## src/rtl/dmem_pkg.sv

```systemverilog
// Shared definitions for the data-memory read-modify-write responder:
// access codes, FSM state constants and the request legality check.
package dmem_pkg;

  // Access codes presented on req_access
  localparam logic [3:0] ACC_LW  = 4'b0000;
  localparam logic [3:0] ACC_LH  = 4'b0001;
  localparam logic [3:0] ACC_LB  = 4'b0010;
  localparam logic [3:0] ACC_LBU = 4'b0011;
  localparam logic [3:0] ACC_LHU = 4'b0100;
  localparam logic [3:0] ACC_SW  = 4'b1000;
  localparam logic [3:0] ACC_SH  = 4'b1001;
  localparam logic [3:0] ACC_SB  = 4'b1011;

  // Controller states
  localparam logic [2:0] IDLE  = 3'd0;
  localparam logic [2:0] READ  = 3'd1;
  localparam logic [2:0] WAIT  = 3'd2;
  localparam logic [2:0] WRITE = 3'd3;
  localparam logic [2:0] RESP  = 3'd4;

  function automatic logic acc_known(input logic [3:0] acc);
    case (acc)
      ACC_LW, ACC_LH, ACC_LB, ACC_LBU, ACC_LHU,
      ACC_SW, ACC_SH, ACC_SB: return 1'b1;
      default:                return 1'b0;
    endcase
  endfunction

  function automatic logic acc_is_store(input logic [3:0] acc);
    return (acc == ACC_SW) || (acc == ACC_SH) || (acc == ACC_SB);
  endfunction

  function automatic logic acc_is_word(input logic [3:0] acc);
    return (acc == ACC_LW) || (acc == ACC_SW);
  endfunction

  function automatic logic acc_is_half(input logic [3:0] acc);
    return (acc == ACC_LH) || (acc == ACC_LHU) || (acc == ACC_SH);
  endfunction

  // A request is rejected for an unknown code, an address beyond the RAM,
  // a misaligned word, or a halfword that would straddle the word boundary.
  function automatic logic access_err(input logic [3:0] acc,
                                      input logic [1:0] off,
                                      input logic       addr_hi_nz);
    return !acc_known(acc)
        || addr_hi_nz
        || (acc_is_word(acc) && (off != 2'd0))
        || (acc_is_half(acc) && (off == 2'd3));
  endfunction

endpackage

```

## src/rtl/dmem_lane_align.sv

```systemverilog
// Combinational lane logic: extracts and extends the addressed byte or
// halfword from a read word, and merges store data into that word.
module dmem_lane_align
  import dmem_pkg::*;
(
  input  logic [1:0]  off,
  input  logic [3:0]  acc,
  input  logic [31:0] rword,
  input  logic [31:0] wdata,
  output logic [31:0] ld_data,
  output logic [31:0] wr_word
);

  logic        [4:0]  sh;
  logic        [7:0]  byte_lane;
  logic        [15:0] half_lane;
  logic signed [31:0] byte_sext;
  logic signed [31:0] half_sext;
  logic        [31:0] lane_mask;
  logic        [31:0] wdata_sh;

  assign sh = {off, 3'b000};

  // Select the byte and halfword lanes addressed by the offset
  always_comb begin
    byte_lane = rword[7:0];
    half_lane = rword[15:0];
    case (off)
      2'd0: begin byte_lane = rword[7:0];   half_lane = rword[15:0];  end
      2'd1: begin byte_lane = rword[15:8];  half_lane = rword[23:8];  end
      2'd2: begin byte_lane = rword[23:16]; half_lane = rword[31:16]; end
      default: begin byte_lane = rword[31:24]; half_lane = rword[31:16]; end
    endcase
  end

  assign byte_sext = signed'({{24{byte_lane[7]}}, byte_lane});
  assign half_sext = signed'({{16{half_lane[15]}}, half_lane});

  // Extend the selected lane according to the load type
  always_comb begin
    ld_data = 32'd0;
    case (acc)
      ACC_LW:  ld_data = rword;
      ACC_LH:  ld_data = unsigned'(half_sext);
      ACC_LHU: ld_data = {16'd0, half_lane};
      ACC_LB:  ld_data = unsigned'(byte_sext);
      ACC_LBU: ld_data = {24'd0, byte_lane};
      default: ld_data = 32'd0;
    endcase
  end

  // Build the store lane mask; bytes outside it keep the read value
  always_comb begin
    lane_mask = 32'hFFFF_FFFF;
    if (acc_is_half(acc))
      lane_mask = 32'h0000_FFFF << sh;
    else if (acc == ACC_SB)
      lane_mask = 32'h0000_00FF << sh;
  end

  assign wdata_sh = wdata << sh;
  assign wr_word  = (rword & ~lane_mask) | (wdata_sh & lane_mask);

endmodule

```

## src/rtl/dmem_rmw_ctrl.sv

```systemverilog
// Data-memory responder: one load/store at a time over valid/ready,
// single-port synchronous RAM, sub-word stores via read-modify-write.
module dmem_rmw_ctrl
  import dmem_pkg::*;
#(
  parameter int ADDR_W = 12
) (
  input  logic              clk,
  input  logic              rst,
  input  logic              req_valid,
  output logic              req_ready,
  input  logic [31:0]       req_addr,
  input  logic [3:0]        req_access,
  input  logic [31:0]       req_wdata,
  output logic              resp_valid,
  input  logic              resp_ready,
  output logic [31:0]       resp_rdata,
  output logic              resp_err,
  output logic              mem_en,
  output logic              mem_we,
  output logic [ADDR_W-1:0] mem_addr,
  output logic [31:0]       mem_wdata,
  input  logic [31:0]       mem_rdata
);

  logic [2:0]  state;
  logic [3:0]  acc_p0;
  logic [1:0]  off_p0;
  logic [31:0] wdata_p0;
  logic        addr_hi_nz;
  logic        req_err;
  logic [31:0] ld_data;
  logic [31:0] wr_word;

  // RAM strobes are decoded from state so a reset drops them at once,
  // suppressing a write that has not yet been clocked.
  assign req_ready  = (state == IDLE);
  assign resp_valid = (state == RESP);
  assign mem_en     = (state == READ) || (state == WRITE);
  assign mem_we     = (state == WRITE);

  assign addr_hi_nz = |req_addr[31:ADDR_W+2];
  assign req_err    = access_err(req_access, req_addr[1:0], addr_hi_nz);

  dmem_lane_align u_lane (
    .off     (off_p0),
    .acc     (acc_p0),
    .rword   (mem_rdata),
    .wdata   (wdata_p0),
    .ld_data (ld_data),
    .wr_word (wr_word)
  );

  // Request latching, FSM sequencing and RAM/response registers
  always_ff @(posedge clk or posedge rst) begin
    if (rst) begin
      state      <= IDLE;
      acc_p0     <= 4'd0;
      off_p0     <= 2'd0;
      wdata_p0   <= 32'd0;
      mem_addr   <= '0;
      mem_wdata  <= 32'd0;
      resp_rdata <= 32'd0;
      resp_err   <= 1'b0;
    end else begin
      case (state)
        // Stage p0: accept and latch the request
        IDLE: begin
          if (req_valid) begin
            acc_p0     <= req_access;
            off_p0     <= req_addr[1:0];
            wdata_p0   <= req_wdata;
            mem_addr   <= req_addr[ADDR_W+1:2];
            resp_rdata <= 32'd0;
            resp_err   <= req_err;
            if (req_err) begin
              state <= RESP;
            end else if (req_access == ACC_SW) begin
              mem_wdata <= req_wdata;
              state     <= WRITE;
            end else begin
              state <= READ;
            end
          end
        end
        READ:  state <= WAIT;
        // Stage p1: read word is on mem_rdata; extract or merge
        WAIT: begin
          if (acc_is_store(acc_p0)) begin
            mem_wdata <= wr_word;
            state     <= WRITE;
          end else begin
            resp_rdata <= ld_data;
            state      <= RESP;
          end
        end
        WRITE: state <= RESP;
        // Stage p2: hold the response until it is taken
        RESP: begin
          if (resp_ready)
            state <= IDLE;
        end
        default: state <= IDLE;
      endcase
    end
  end

endmodule
```

## config.mk

```make
export PLATFORM = ihp-sg13g2
export DESIGN_NAME = dmem_rmw_ctrl
export DESIGN_NICKNAME = d
export VERILOG_FILES = /design/src/rtl/dmem_pkg.sv /design/src/rtl/dmem_lane_align.sv /design/src/rtl/dmem_rmw_ctrl.sv
export SDC_FILE = /design/constraint.sdc
export NUM_CORES = 1
export LEC_CHECK = 0
export ABC_AREA = 1
export BUFFER_PORTS_ARGS = -buffer_cell sg13g2_buf_2
export CAP_MARGIN = 20
export CORE_UTILIZATION = 56
export CTS_BUF_LIST = sg13g2_buf_16
export DETAILED_ROUTE_END_ITERATION = 6
export PLACE_DENSITY = 0.83
export RECOVER_POWER = 100
export SYNTH_ARGS = -nofsm -noshare
export SYNTH_HDL_FRONTEND = slang
export SYNTH_SLANG_ARGS = --single-unit
```

## constraint.sdc

```tcl
create_clock -name clk -period 2.95 [get_ports clk]
set_input_delay 0.4425 -clock clk [delete_from_list [all_inputs] [get_ports clk]]
set_output_delay 0.4425 -clock clk [all_outputs]
set_load 0.02 [all_outputs]
```

---- Word level (Yosys, flattened, before mapping) ----
Memory sizes are Yosys's and may differ from the RTL's.
Index checks and enable logic that the tools add are counted.
storage, ports and cells
  ROM bits ................................ 16
  logic and storage cells ................. 84
  memories kept ........................... 1
  input port bits ......................... 104
  register bits ........................... 118
cells by class
  shift operators ......................... 3
  bitwise gates (word level) .............. 4
  eq/ne operators ......................... 24
  reduce and logical (&&, ||, !) cells .... 25
  multiplexer cells ....................... 19
memory list
  name              words  width  read ports  clocked after Yosys merged registers in  write ports  line            source
  (name not given)  16     1      1           0                                        0            dmem_pkg.sv:23  case (acc)
operator list
  kind                                                                   count
  32-bit 2-to-1 mux                                                      8
  32-bit one-hot mux with 5 select lines                                 1
  32-bit one-hot mux with 2 select lines                                 2
  32-bit bitwise AND                                                     2
  32-bit inverter                                                        1
  32-bit OR                                                              1
  16-bit one-hot mux with 2 select lines                                 1
  16-bit by 5-bit << shifter with 32-bit output, first input constant    1
  32-bit by 5-bit << shifter with 32-bit output                          1
  8-bit by 5-bit << shifter with 32-bit output, first input constant     1
  8-bit one-hot mux with 3 select lines                                  1
  4-bit equality test, second input constant                             5
  18-bit OR reduction                                                    1
  3-bit one-hot mux with 5 select lines                                  1
  3-bit 2-to-1 mux                                                       4
  1-bit logical OR                                                       11
  4-bit by 1-bit equality test with 1-bit output, second input constant  2
  4-bit by 2-bit equality test with 1-bit output, second input constant  2
  4-bit by 3-bit equality test with 1-bit output, second input constant  2
  4-bit zero test                                                        2
  2-bit != test, second input constant                                   4
  3-bit by 2-bit equality test with 1-bit output, second input constant  2
  5-bit AND reduction                                                    1
  2-bit equality test, second input constant                             2
  12 further kinds                                                       16

---- Logic depth before layout (Yosys ltp) ----
Gate-level depths: netlist (run 1).
  depth after elaboration ................. 9
  depth in mapped cells ................... 15
  gate-level depth less buffers ........... 12

---- By module ----
From an unflattened synthesis (run 1), not the netlist that was laid out.
second synthesis, totals
  cell total of the unflattened synthesis .. 908
  area, all modules ....................... 13110.3 um^2
modules (own cells, without submodules)
  module           area each (um^2)  times used  cells an instance  sequential area each (um^2)
  dmem_rmw_ctrl    9781.4            1           504                5780.7
  dmem_lane_align  3328.9            1           404                0.0

---- Worst setup path after synthesis (run 1) ----
No wires, ideal clock.
  path kind ............................... input to register
  start point ............................. input req_addr[22]
  end point ............................... register mem_wdata[8]
  buffers on the path ..................... 3
  slack ................................... 1.549 ns
  library setup time ...................... 0.118 ns
  data arrival time ....................... 1.283 ns
  data required time ...................... 2.832 ns
  stages on the path ...................... 13
  cell sequence ........................... nor2_1 > nand2_1 > nor2_1 > nand2_1 > nor2_1 > nand2_2 > nand2_1 > buf_8 > nand2_2 > buf_8 > buf_16 > nand2b_2 > nor2b_2
on the way
  cells in the longest elaborated chain, start to end .. 6
ends and longest elaborated chain
  what                                  line                 source
  from (decl)                           dmem_rmw_ctrl.sv:12  input logic [31:0] req_addr,
  18-bit OR reduction                   dmem_rmw_ctrl.sv:42  assign addr_hi_nz = |req_addr[31:ADDR_W+2];
  1-bit logical OR                      dmem_pkg.sv:48       || addr_hi_nz
  1-bit logical OR                      dmem_pkg.sv:49       || (acc_is_word(acc) && (off != 2'd0))
  1-bit logical OR                      dmem_pkg.sv:50       || (acc_is_half(acc) && (off == 2'd3));
  2-bit != test (no source line)        n/a
  5-bit AND reduction (no source line)  n/a
  to (signal assigned)                  dmem_rmw_ctrl.sv:79  mem_wdata <= req_wdata;
  to (signal assigned)                  dmem_rmw_ctrl.sv:90  mem_wdata <= wr_word;
  to (decl)                             dmem_rmw_ctrl.sv:22  output logic [31:0] mem_wdata,
Every way passes these cells.
A chain may end at the register's enable or synchronous reset.

---- Worst setup path after layout (run 1) ----
  start point ............................. register state[2]
  end point ............................... register mem_wdata[0]
on the way
  cells in the longest elaborated chain, start to end .. 3
  elaborated cells on any way between the ends .. 9
ends and longest elaborated chain
  what                                                                               line                 source
  from (decl)                                                                        dmem_rmw_ctrl.sv:26  logic [2:0] state;
  from (signal assigned)                                                             dmem_rmw_ctrl.sv:57  state <= IDLE;
  from (signal assigned)                                                             dmem_rmw_ctrl.sv:77  state <= RESP;
  from (signal assigned)                                                             dmem_rmw_ctrl.sv:80  state <= WRITE;
  3-bit by 2-bit equality test with 1-bit output or 3-bit zero test (tied branches)  dmem_rmw_ctrl.sv:66  case (state)
  2-bit != test (no source line) (tied with other cells)                             n/a
  5-bit AND reduction (no source line)                                               n/a
Parallel ways exist; a longest one is shown, timed or not.

==> flow_summary.toml, run 1 <==
[place]
hpwl_um = 26100
place_congestion = 0.536
io_buffers = 184
place_ws_ps = 1000

[worst_setup_path]
crit_family = "buffers and inverters"
cpMaxStageDelayCell = "buf_1"
crit_chain = "nor2_1 > nand2_1 > inv_1 > buf_1 > buf_1 > buf_1 > buf_1 > nor2_1 > a21oi_1 > nand2_2 > nand2_1"
path_max_fanout = 8
cp-end-kind = "register"
critPathRequiredTime_ps = 3110
startpoint_type = "register"
slowest_delay_ps = 200
cp_num_buf_inv = 5
cp_common_cell = "buf_1"
worstPathArrival_ps = 1990
critical_path_class = "reg -> reg"

[clock_tree]
cts_tree = "done"
holdBufCountCts = 0
cts_max_level = 5
cts_resized = 0
clock_sinks = 118
cts_buffer_depth = 3
clock_latency_ps = 290
clockRootBuffer = "buf_16"
cts.reportedPaths.clkPinSlew_ps = 20
cts_buffers = 49
cts_setup_buffers = 0

[sta]
fin_skew_ps = 9.10
setup_ws_ps = 1120
worstMarginPinSlew_ps = 298
finalCritPeriodShare_pct = 62.1
rsz0062_at_grt = "no"
drv_fanout = 1
setup_tns_ps = 0
fmax_mhz = 546
hold_viol_final = 0
max_slew_margin_pct = 88.1
fin_crit_ps = 1830
slew_viol_final = 0
final-setup-viol-count = 0

[route]
dr_wl_metal3_um = 14500
postRouteAntennaNets = 0
drtPass1Iterations = 5
drt_wl_total_um = 33200
wl_per_cell_um = 26.3
drt_iter0_markers = 507
routed-wl-metal4_um = 2390
num_vias = 7407
drc = 0
vias_per_cell = 5.88
wl_metal2_um = 16200

[die]
taps = 0
dieWidth_um = 189
rows = 40
io-pin-count = 185
die_h_um = 189
start_util_pct = 57.2
core_area_um2 = 23200
die_area_um2 = 35700

[logic_synthesis]
ys_types = 30
synth_area_um2 = 13300
seq_area_frac_synth_pct = 43.5
synth_xor_area_share_pct = 0
synthTopCellsByArea = "dfrbpq_1 (44%), nand2_1 (19%), nand3_1 (4.9%)"
synth_mux_area_share_pct = 3.14
yosys.area.top_type = "dfrbpq_1"
yosysWarnings = 1
synth_comb_area_leader = "simple AND/OR/NAND/NOR gates"
synthCells = 977
ys_seq_elements = 118
synth_top_area_share_pct = 43.5
syn_nets = 1081
synth-compound-area-share_pct = 8.96
yosys.area_share.simple_pct = 36.0
synth_area_per_cell_um2 = 13.6

[cells_and_area]
syn_to_final_growth_pct = 27.8
fin_nets = 1356
fillers = 1134
mostFrequentLayoutCells = "nand2_1 (363), buf_1 (176), dfrbpq_1 (118), buf_2 (103), inv_1 (78)"
drive_above_1_share_pct = 15.7
seq_area_um2 = 5780
multi_input_comb_area_um2 = 6280
final_common_cell = "nand2_1"
diodes = 0

[power_and_ir_drop]
irDropWorstVdd_mv = 29.9
leakage_nw = 515
powerDensity_nw_per_um2 = 547
power_mw = 9.29

[global_routing]
grt_overflow = 0
grt_antenna_before_repair = 0
grt_max_degree = 17
grt_pass1_wl_um = 50000
grt_pass1_vias = 7394
grt_usage_pct = 12.3

[outcome]
outcome = "finished with violations"
violations = "max-fanout violations"

[min_path]
hold_class = "reg -> reg"

[run]
drv_cap = 0
## state kept, by name, summed over array words and instances, names as in the netlist
| signal | cells |
|---|---|
| state | 3 |
| resp_rdata | 32 |
| mem_wdata | 32 |
| off_p0 | 2 |
| resp_err | 1 |
| mem_addr | 12 |
| wdata_p0 | 32 |
| acc_p0 | 4 |
## stage by stage
step	instances	util, %	hold slack, ps	area [um2]
5_1_grt	1260	73.1	270	17000
4_1_cts	1260	74.2	292	17200
6_report	1260	73.1	289	17000
2_1_floorplan	977	-	290	13300
3_5_place_dp	1201	64.4	284	15000
3_3_place_gp	1201	64.4	281	15000
## worst paths after layout
check / from / end / slack (ps) / cells after the start
max: state[2] / mem_wdata[0] / 1120 / 11
min: resp_rdata[16] / resp_rdata[16] / 290 / 2
max reg2reg: state[2] / mem_wdata[0] / 1120 / 11
min reg2reg: resp_rdata[16] / resp_rdata[16] / 290 / 2
max in group asynchronous: rst / mem_wdata[3] / 1750 / 5
min in group asynchronous: rst / wdata_p0[11] / 470 / 2
## tightest hold or removal path, stage by stage, from the launching register on
cell and delay [ps]:
dfrbpq_1 170, nand2_1 40, nand2_1 40
## area by class of cell
type / instances / share of cell area [%]
Inverter: 72 / 2.50
Clock buffer: 49 / 13.1
Multi-Input combinational cell: 732 / 37.0
Clock inverter: 10 / 0.321
Timing Repair Buffer: 279 / 13.0
Sequential cell: 118 / 34.0
## power by group
group | internal, mW | total [mW] | switching, mW
Clock | 2.41 | 3.17 | 0.759
Sequential | 3.04 | 3.26 | 0.220
Combinational | 1.04 | 2.86 | 1.82
## per-layer routing
layer	GRT usage, %	vias to the layer above	part of all wire, %
Metal3	19.0	322	44
Metal1	-	3767	-
Metal2	30.4	3307	49
Metal4	0.912	11	7.2
Metal5	0.0783	-	0.41
## synthesized netlist by cell type
master / number
nand4_1: 1
dfrbpq_1: 118
buf_1: 24
nor2b_1: 15
nand2_2: 48
buf_2: 17
a21oi_2: 3
a21o_1: 7
nor2_1: 59
buf_16: 3
mux2_1: 23
inv_8: 2
o21ai_1: 59
nand3_1: 71
and3_1: 1
nand2_1: 342
a21oi_1: 48
nand2b_2: 6
nor2_2: 7
a22oi_1: 8
nand2b_1: 2
nand3b_1: 14
inv_4: 2
inv_1: 66
inv_2: 2
and2_1: 2
nor2b_2: 6
buf_4: 5
nor3_1: 10
buf_8: 6
## cell families (layout without fill, tap and decap cells)
family / Yosys count / count (layout)
AO/OA/AOI/OAI: 125 / 125
buffers and inverters: 127 / 410
flip-flops: 118 / 118
multiplexers: 23 / 23
AND/OR/NAND/NOR: 584 / 584
Note: power is estimated with default switching activity, not from simulation.
==> run 2, diff against run 1 <==
==> constraint.sdc (replaced) <==
create_clock -name clk -period 1.88 [get_ports clk]
set_input_delay 0.282 -clock clk [delete_from_list [all_inputs] [get_ports clk]]
set_output_delay 0.282 -clock clk [all_outputs]
set_load 0.02 [all_outputs]
==> run 2 against run 1 <==
Die area unchanged; clock-buffer cell count unchanged; via count up 1.5%; maximum frequency up 7.5%; global-route usage up 0.055 points; power up 58%; critical path type unchanged; non-clock buffer count up 7; sequential share of layout area down 0.19 points; clock skew down 5.1 ps; utilization up 0.41 points; worst hold slack worse by 110 ps; the run still ends with max-fanout violations unresolved; clock power up 57%.
==> flow_summary.toml, run 2 (same netlist as run 1, synthesis figures left out) <==
[route]
drt_iter0_markers = 555
drtPass1Iterations = 5
num_vias = 7517
vias_per_cell = 5.93
wl_per_cell_um = 26.4
postRouteAntennaNets = 0
drt_wl_total_um = 33500
drc = 0

[sta]
fin_crit_ps = 1700
max_slew_margin_pct = 86.5
rsz0062_at_grt = "no"
worstMarginPinSlew_ps = 339
hold_viol_final = 0
drv_fanout = 1
slew_viol_final = 0
setup_tns_ps = 0
final-setup-viol-count = 0
hold_ws_ps = 176
fin_skew_ps = 3.97
fmax_mhz = 587
finalCritPeriodShare_pct = 90.6

[power_and_ir_drop]
leakage_nw = 516
powerDensity_nw_per_um2 = 859
irDropWorstVdd_mv = 44.2

[cells_and_area]
final_common_cell = "nand2_1"
fin_util_pct = 73.5
fin_area_um2 = 17100
fillers = 1095
multi_input_comb_area_um2 = 6320
final-instance-count-excl-fill = 1267
syn_to_final_growth_pct = 28.6
seq_area_um2 = 5780
fin_nets = 1363
diodes = 0
drive_above_1_share_pct = 16.6
reg.largest.list = "mem_wdata (32), resp_rdata (32), wdata_p0 (32)"
mostFrequentLayoutCells = "nand2_1 (353), buf_1 (183), dfrbpq_1 (118), buf_2 (103), inv_1 (77)"

[worst_setup_path]
r2r_setup_slack_ps = 180
cp_common_cell = "nor2_2"
cpMaxStageDelayCell = "nand2_2"
crit_chain = "nor2_2 > nand2_1 > nor2_1 > nor2_2 > nor2_2 > nand2_2 > buf_1 > buf_1 > nand2_1 > nand2_2"
r2r.worst_path.cells = 10
critical_path_class = "reg -> reg"
startpoint_type = "register"
worstPathArrival_ps = 1870
path_max_fanout = 8
critPathRequiredTime_ps = 2040
rr_endpoint = "mem_wdata[3]"
slowest_delay_ps = 250
reg2reg_from = "state[2]"
cp-end-kind = "register"

[min_path]
hold_end = "wdata_p0[3]"
hold_depth = 3
hold_class = "in -> reg"
min_from = "req_wdata[3]"

[die]
core_area_um2 = 23200
die_h_um = 189
taps = 0
io-pin-count = 185
dieWidth_um = 189
rows = 40
start_util_pct = 57.2
die_area_um2 = 35700

[run]
drv_cap = 0

[place]
io_buffers = 184
place_inst = 1208
hpwl_um = 26000
place_area_um2 = 15000
place_congestion = 0.539

[outcome]
violations = "max-fanout violations"
outcome = "finished with violations"

[clock_tree]
cts.reportedPaths.clkPinSlew_ps = 20
cts_setup_buffers = 0
cts_max_level = 5
clock_latency_ps = 280
clockRootBuffer = "buf_16"
cts_buffer_depth = 3
cts_buffers = 49
cts_resized = 0
clock_sinks = 118
holdBufCountCts = 0
cts_tree = "done"

[global_routing]
use_metal4_pct = 0.312
metal3_usage_pct = 19.8
grt_max_degree = 17
grt_pass1_vias = 7435
top_usage_layer = "Metal2"
use_metal2_pct = 30.4
grt_overflow = 0
grt_pass1_wl_um = 50700
grt_antenna_before_repair = 0
grt_usage_pct = 12.3
## run 2: cell count changes in the layout (fill, tap and decap cells not counted), sizes merged
cell,delta
buf,+7
## run 2: where the power goes
group          switching, mW  total, mW  internal (mW)
registers              0.347       5.12           4.78
logic                   2.90       4.55           1.65
clock network           1.20       4.98           3.78
## run 2: critical path: cells and delay by family, from the launching register on
family,cells,cell delay (ps)
and+or+nand+nor,8,1020
DFF,1,190
buffers and inverters,2,390
## run 2: layer usage
layer / wire length (um) / up-vias
Metal3: 15000 / 325
Metal2: 16500 / 3403
Metal4: 1980 / 2
Metal5: 10 / -
Metal1: - / 3787
## run 2: final cells by class
type	instances	share of cell area (%)
Multi-Input combinational cell	732	37.0
Sequential cell	118	33.9
Timing Repair Buffer	286	13.3
Clock buffer	49	13.0
Inverter	72	2.52
Clock inverter	10	0.319
## run 2: metrics by stage
step | power [mW] | setup WS, ps
after global routing | 15.3 | 85.2
after floorplan | 8.48 | 356
after global placement | 9.62 | 282
final | 14.7 | 177
after CTS | 14.8 | 288
after detailed placement | 9.71 | 207
## run 2: worst max-delay path by stage
stage	from	endpoint	slack, ps
6_report	state[2]	mem_wdata[3]	180
3_5_place_dp	req_addr[24]	mem_wdata[2]	210
3_3_place_gp	req_access[0]	mem_wdata[1]	280
4_1_cts	acc_p0[3]	mem_wdata[3]	290
5_1_grt	state[2]	mem_wdata[2]	90
2_1_floorplan	rst	acc_p0[0]	360
==> run 3, diff against run 2 <==
--- a/config.mk
+++ b/config.mk
@@ -13,6 +13,7 @@
 export DETAILED_ROUTE_END_ITERATION = 6
 export PLACE_DENSITY = 0.83
 export RECOVER_POWER = 100
+export SETUP_SLACK_MARGIN = 0.2
 export SYNTH_ARGS = -nofsm -noshare
 export SYNTH_HDL_FRONTEND = slang
 export SYNTH_SLANG_ARGS = --single-unit
==> run 3 against run 2 <==
The run still ends with max-fanout violations unresolved; via count is 0.89% higher; power is 0.14% higher; combinational power hardly changed; non-clock buffer count is 4 higher; maximum frequency is 4.2% higher; utilization is 0.16 points higher; clock skew is 0.86 ps higher; sequential share of layout area is 0.075 points lower; critical path depth is 1 higher; clock power hardly changed; highest routed layer unchanged.
==> flow_summary.toml, run 3 (same netlist as run 1, synthesis figures left out) <==
[clock_tree]
cts_buffers = 49
cts_buffer_depth = 3
clockRootBuffer = "buf_16"
cts_max_level = 5
clock_sinks = 118
holdBufCountCts = 0
cts.reportedPaths.clkPinSlew_ps = 20
clock_latency_ps = 280
cts_tree = "done"

[route]
drt_wl_total_um = 33600
postRouteAntennaNets = 0
routed-wl-metal4_um = 2060
drt_iter0_markers = 575
dr_wl_metal3_um = 15000
drtPass1Iterations = 5
wl_per_cell_um = 26.5
vias_per_cell = 5.97
drc = 0
wl_metal2_um = 16500
num_vias = 7584

[sta]
finalCritPeriodShare_pct = 86.9
worstMarginPinSlew_ps = 339
hold_viol_final = 0
fin_crit_ps = 1630
hold_ws_ps = 176
max_slew_margin_pct = 86.5
rsz0062_at_grt = "no"
drv_fanout = 1
final-setup-viol-count = 0
slew_viol_final = 0
fin_skew_ps = 4.83
setup_tns_ps = 0
fmax_mhz = 612

[place]
hpwl_um = 26000
place_congestion = 0.539
io_buffers = 184
place_area_um2 = 15000

[worst_setup_path]
worstPathArrival_ps = 1800
critical_path_class = "reg -> reg"
path_max_fanout = 8
cp-end-kind = "register"
startpoint_type = "register"
critPathRequiredTime_ps = 2040

[cells_and_area]
syn_to_final_growth_pct = 28.9
fin_nets = 1367
fin_util_pct = 73.7
final_common_cell = "nand2_1"
mostFrequentLayoutCells = "nand2_1 (353), buf_1 (185), dfrbpq_1 (118), buf_2 (104), inv_1 (77)"
fin_area_um2 = 17100
drive_above_1_share_pct = 16.7
diodes = 0
reg.largest.list = "mem_wdata (32), resp_rdata (32), wdata_p0 (32)"

[power_and_ir_drop]
leakage_nw = 514
power_mw = 14.7
irDropWorstVdd_mv = 44.5
powerDensity_nw_per_um2 = 858

[global_routing]
grt_pass1_vias = 7435
grt_max_degree = 17
grt_usage_pct = 12.3
grt_overflow = 0
grt_antenna_before_repair = 0
grt_pass1_wl_um = 50700

[run]
drv_cap = 0

[die]
die_h_um = 189
core_area_um2 = 23200
start_util_pct = 57.2
dieWidth_um = 189
taps = 0
rows = 40
die_area_um2 = 35700
io-pin-count = 185

[outcome]
violations = "max-fanout violations"
outcome = "finished with violations"

[min_path]
hold_class = "in -> reg"
==> run 3: path summary, 6_finish.rpt <==
check	from	endpoint	slack [ps]	cells past startpoint
worst max register to register	state[2]	mem_wdata[3]	250	11
worst min-delay path	req_wdata[3]	wdata_p0[3]	180	3
worst min register to register	resp_rdata[23]	resp_rdata[23]	290	2
worst max-delay path	state[2]	mem_wdata[3]	250	11
max in group asynchronous	rst	resp_rdata[19]	980	4
min in group asynchronous	rst	mem_addr[8]	460	3
==> run 3: through the flow <==
stage,worst slack (ps),std cells
2_1_floorplan,356,977
3_3_place_gp,282,1208
3_5_place_dp,207,1208
4_1_cts,288,1267
5_1_grt,121,1271
6_report,246,1271
==> run 3: power by group <==
part / switching [mW] / internal [mW]
Combinational: 2.91 / 1.67
Clock: 1.20 / 3.78
Sequential: 0.345 / 4.78
==> run 3: metal layers <==
layer	global-route usage, %	up-vias	part of all wire, %
Metal3	19.8	323	45
Metal1	-	3797	-
Metal5	0	-	0.21
Metal4	0.312	8	6.1
Metal2	30.4	3456	49
==> run 3: repair_timing <==
item / CTS / global route
gates resized for setup: 0 / 1
setup endpoints to repair: 0 / 8
setup buffers: 0 / 4
==> run 3: worst max-delay path, cell delays in order (launching register included) <==
cell      delay (ps)
dfrbpq_1         180
nor2_1           110
nand2_1          120
nor2_1           210
nor2_1           120
nor2_2           120
nand2_1          130
buf_1            110
buf_2            120
buf_1            160
nand2_1           80
nand2_2           50
==> run 3: layout make-up <==
cell class / count / area (um2)
clock inverters: 10 / 54.4
clock buffers: 49 / 2220
flip-flops and latches: 118 / 5780
fillers: 1088 / 6110
inverters: 72 / 430
repair buffers: 290 / 2300
multi-input cells: 732 / 6320
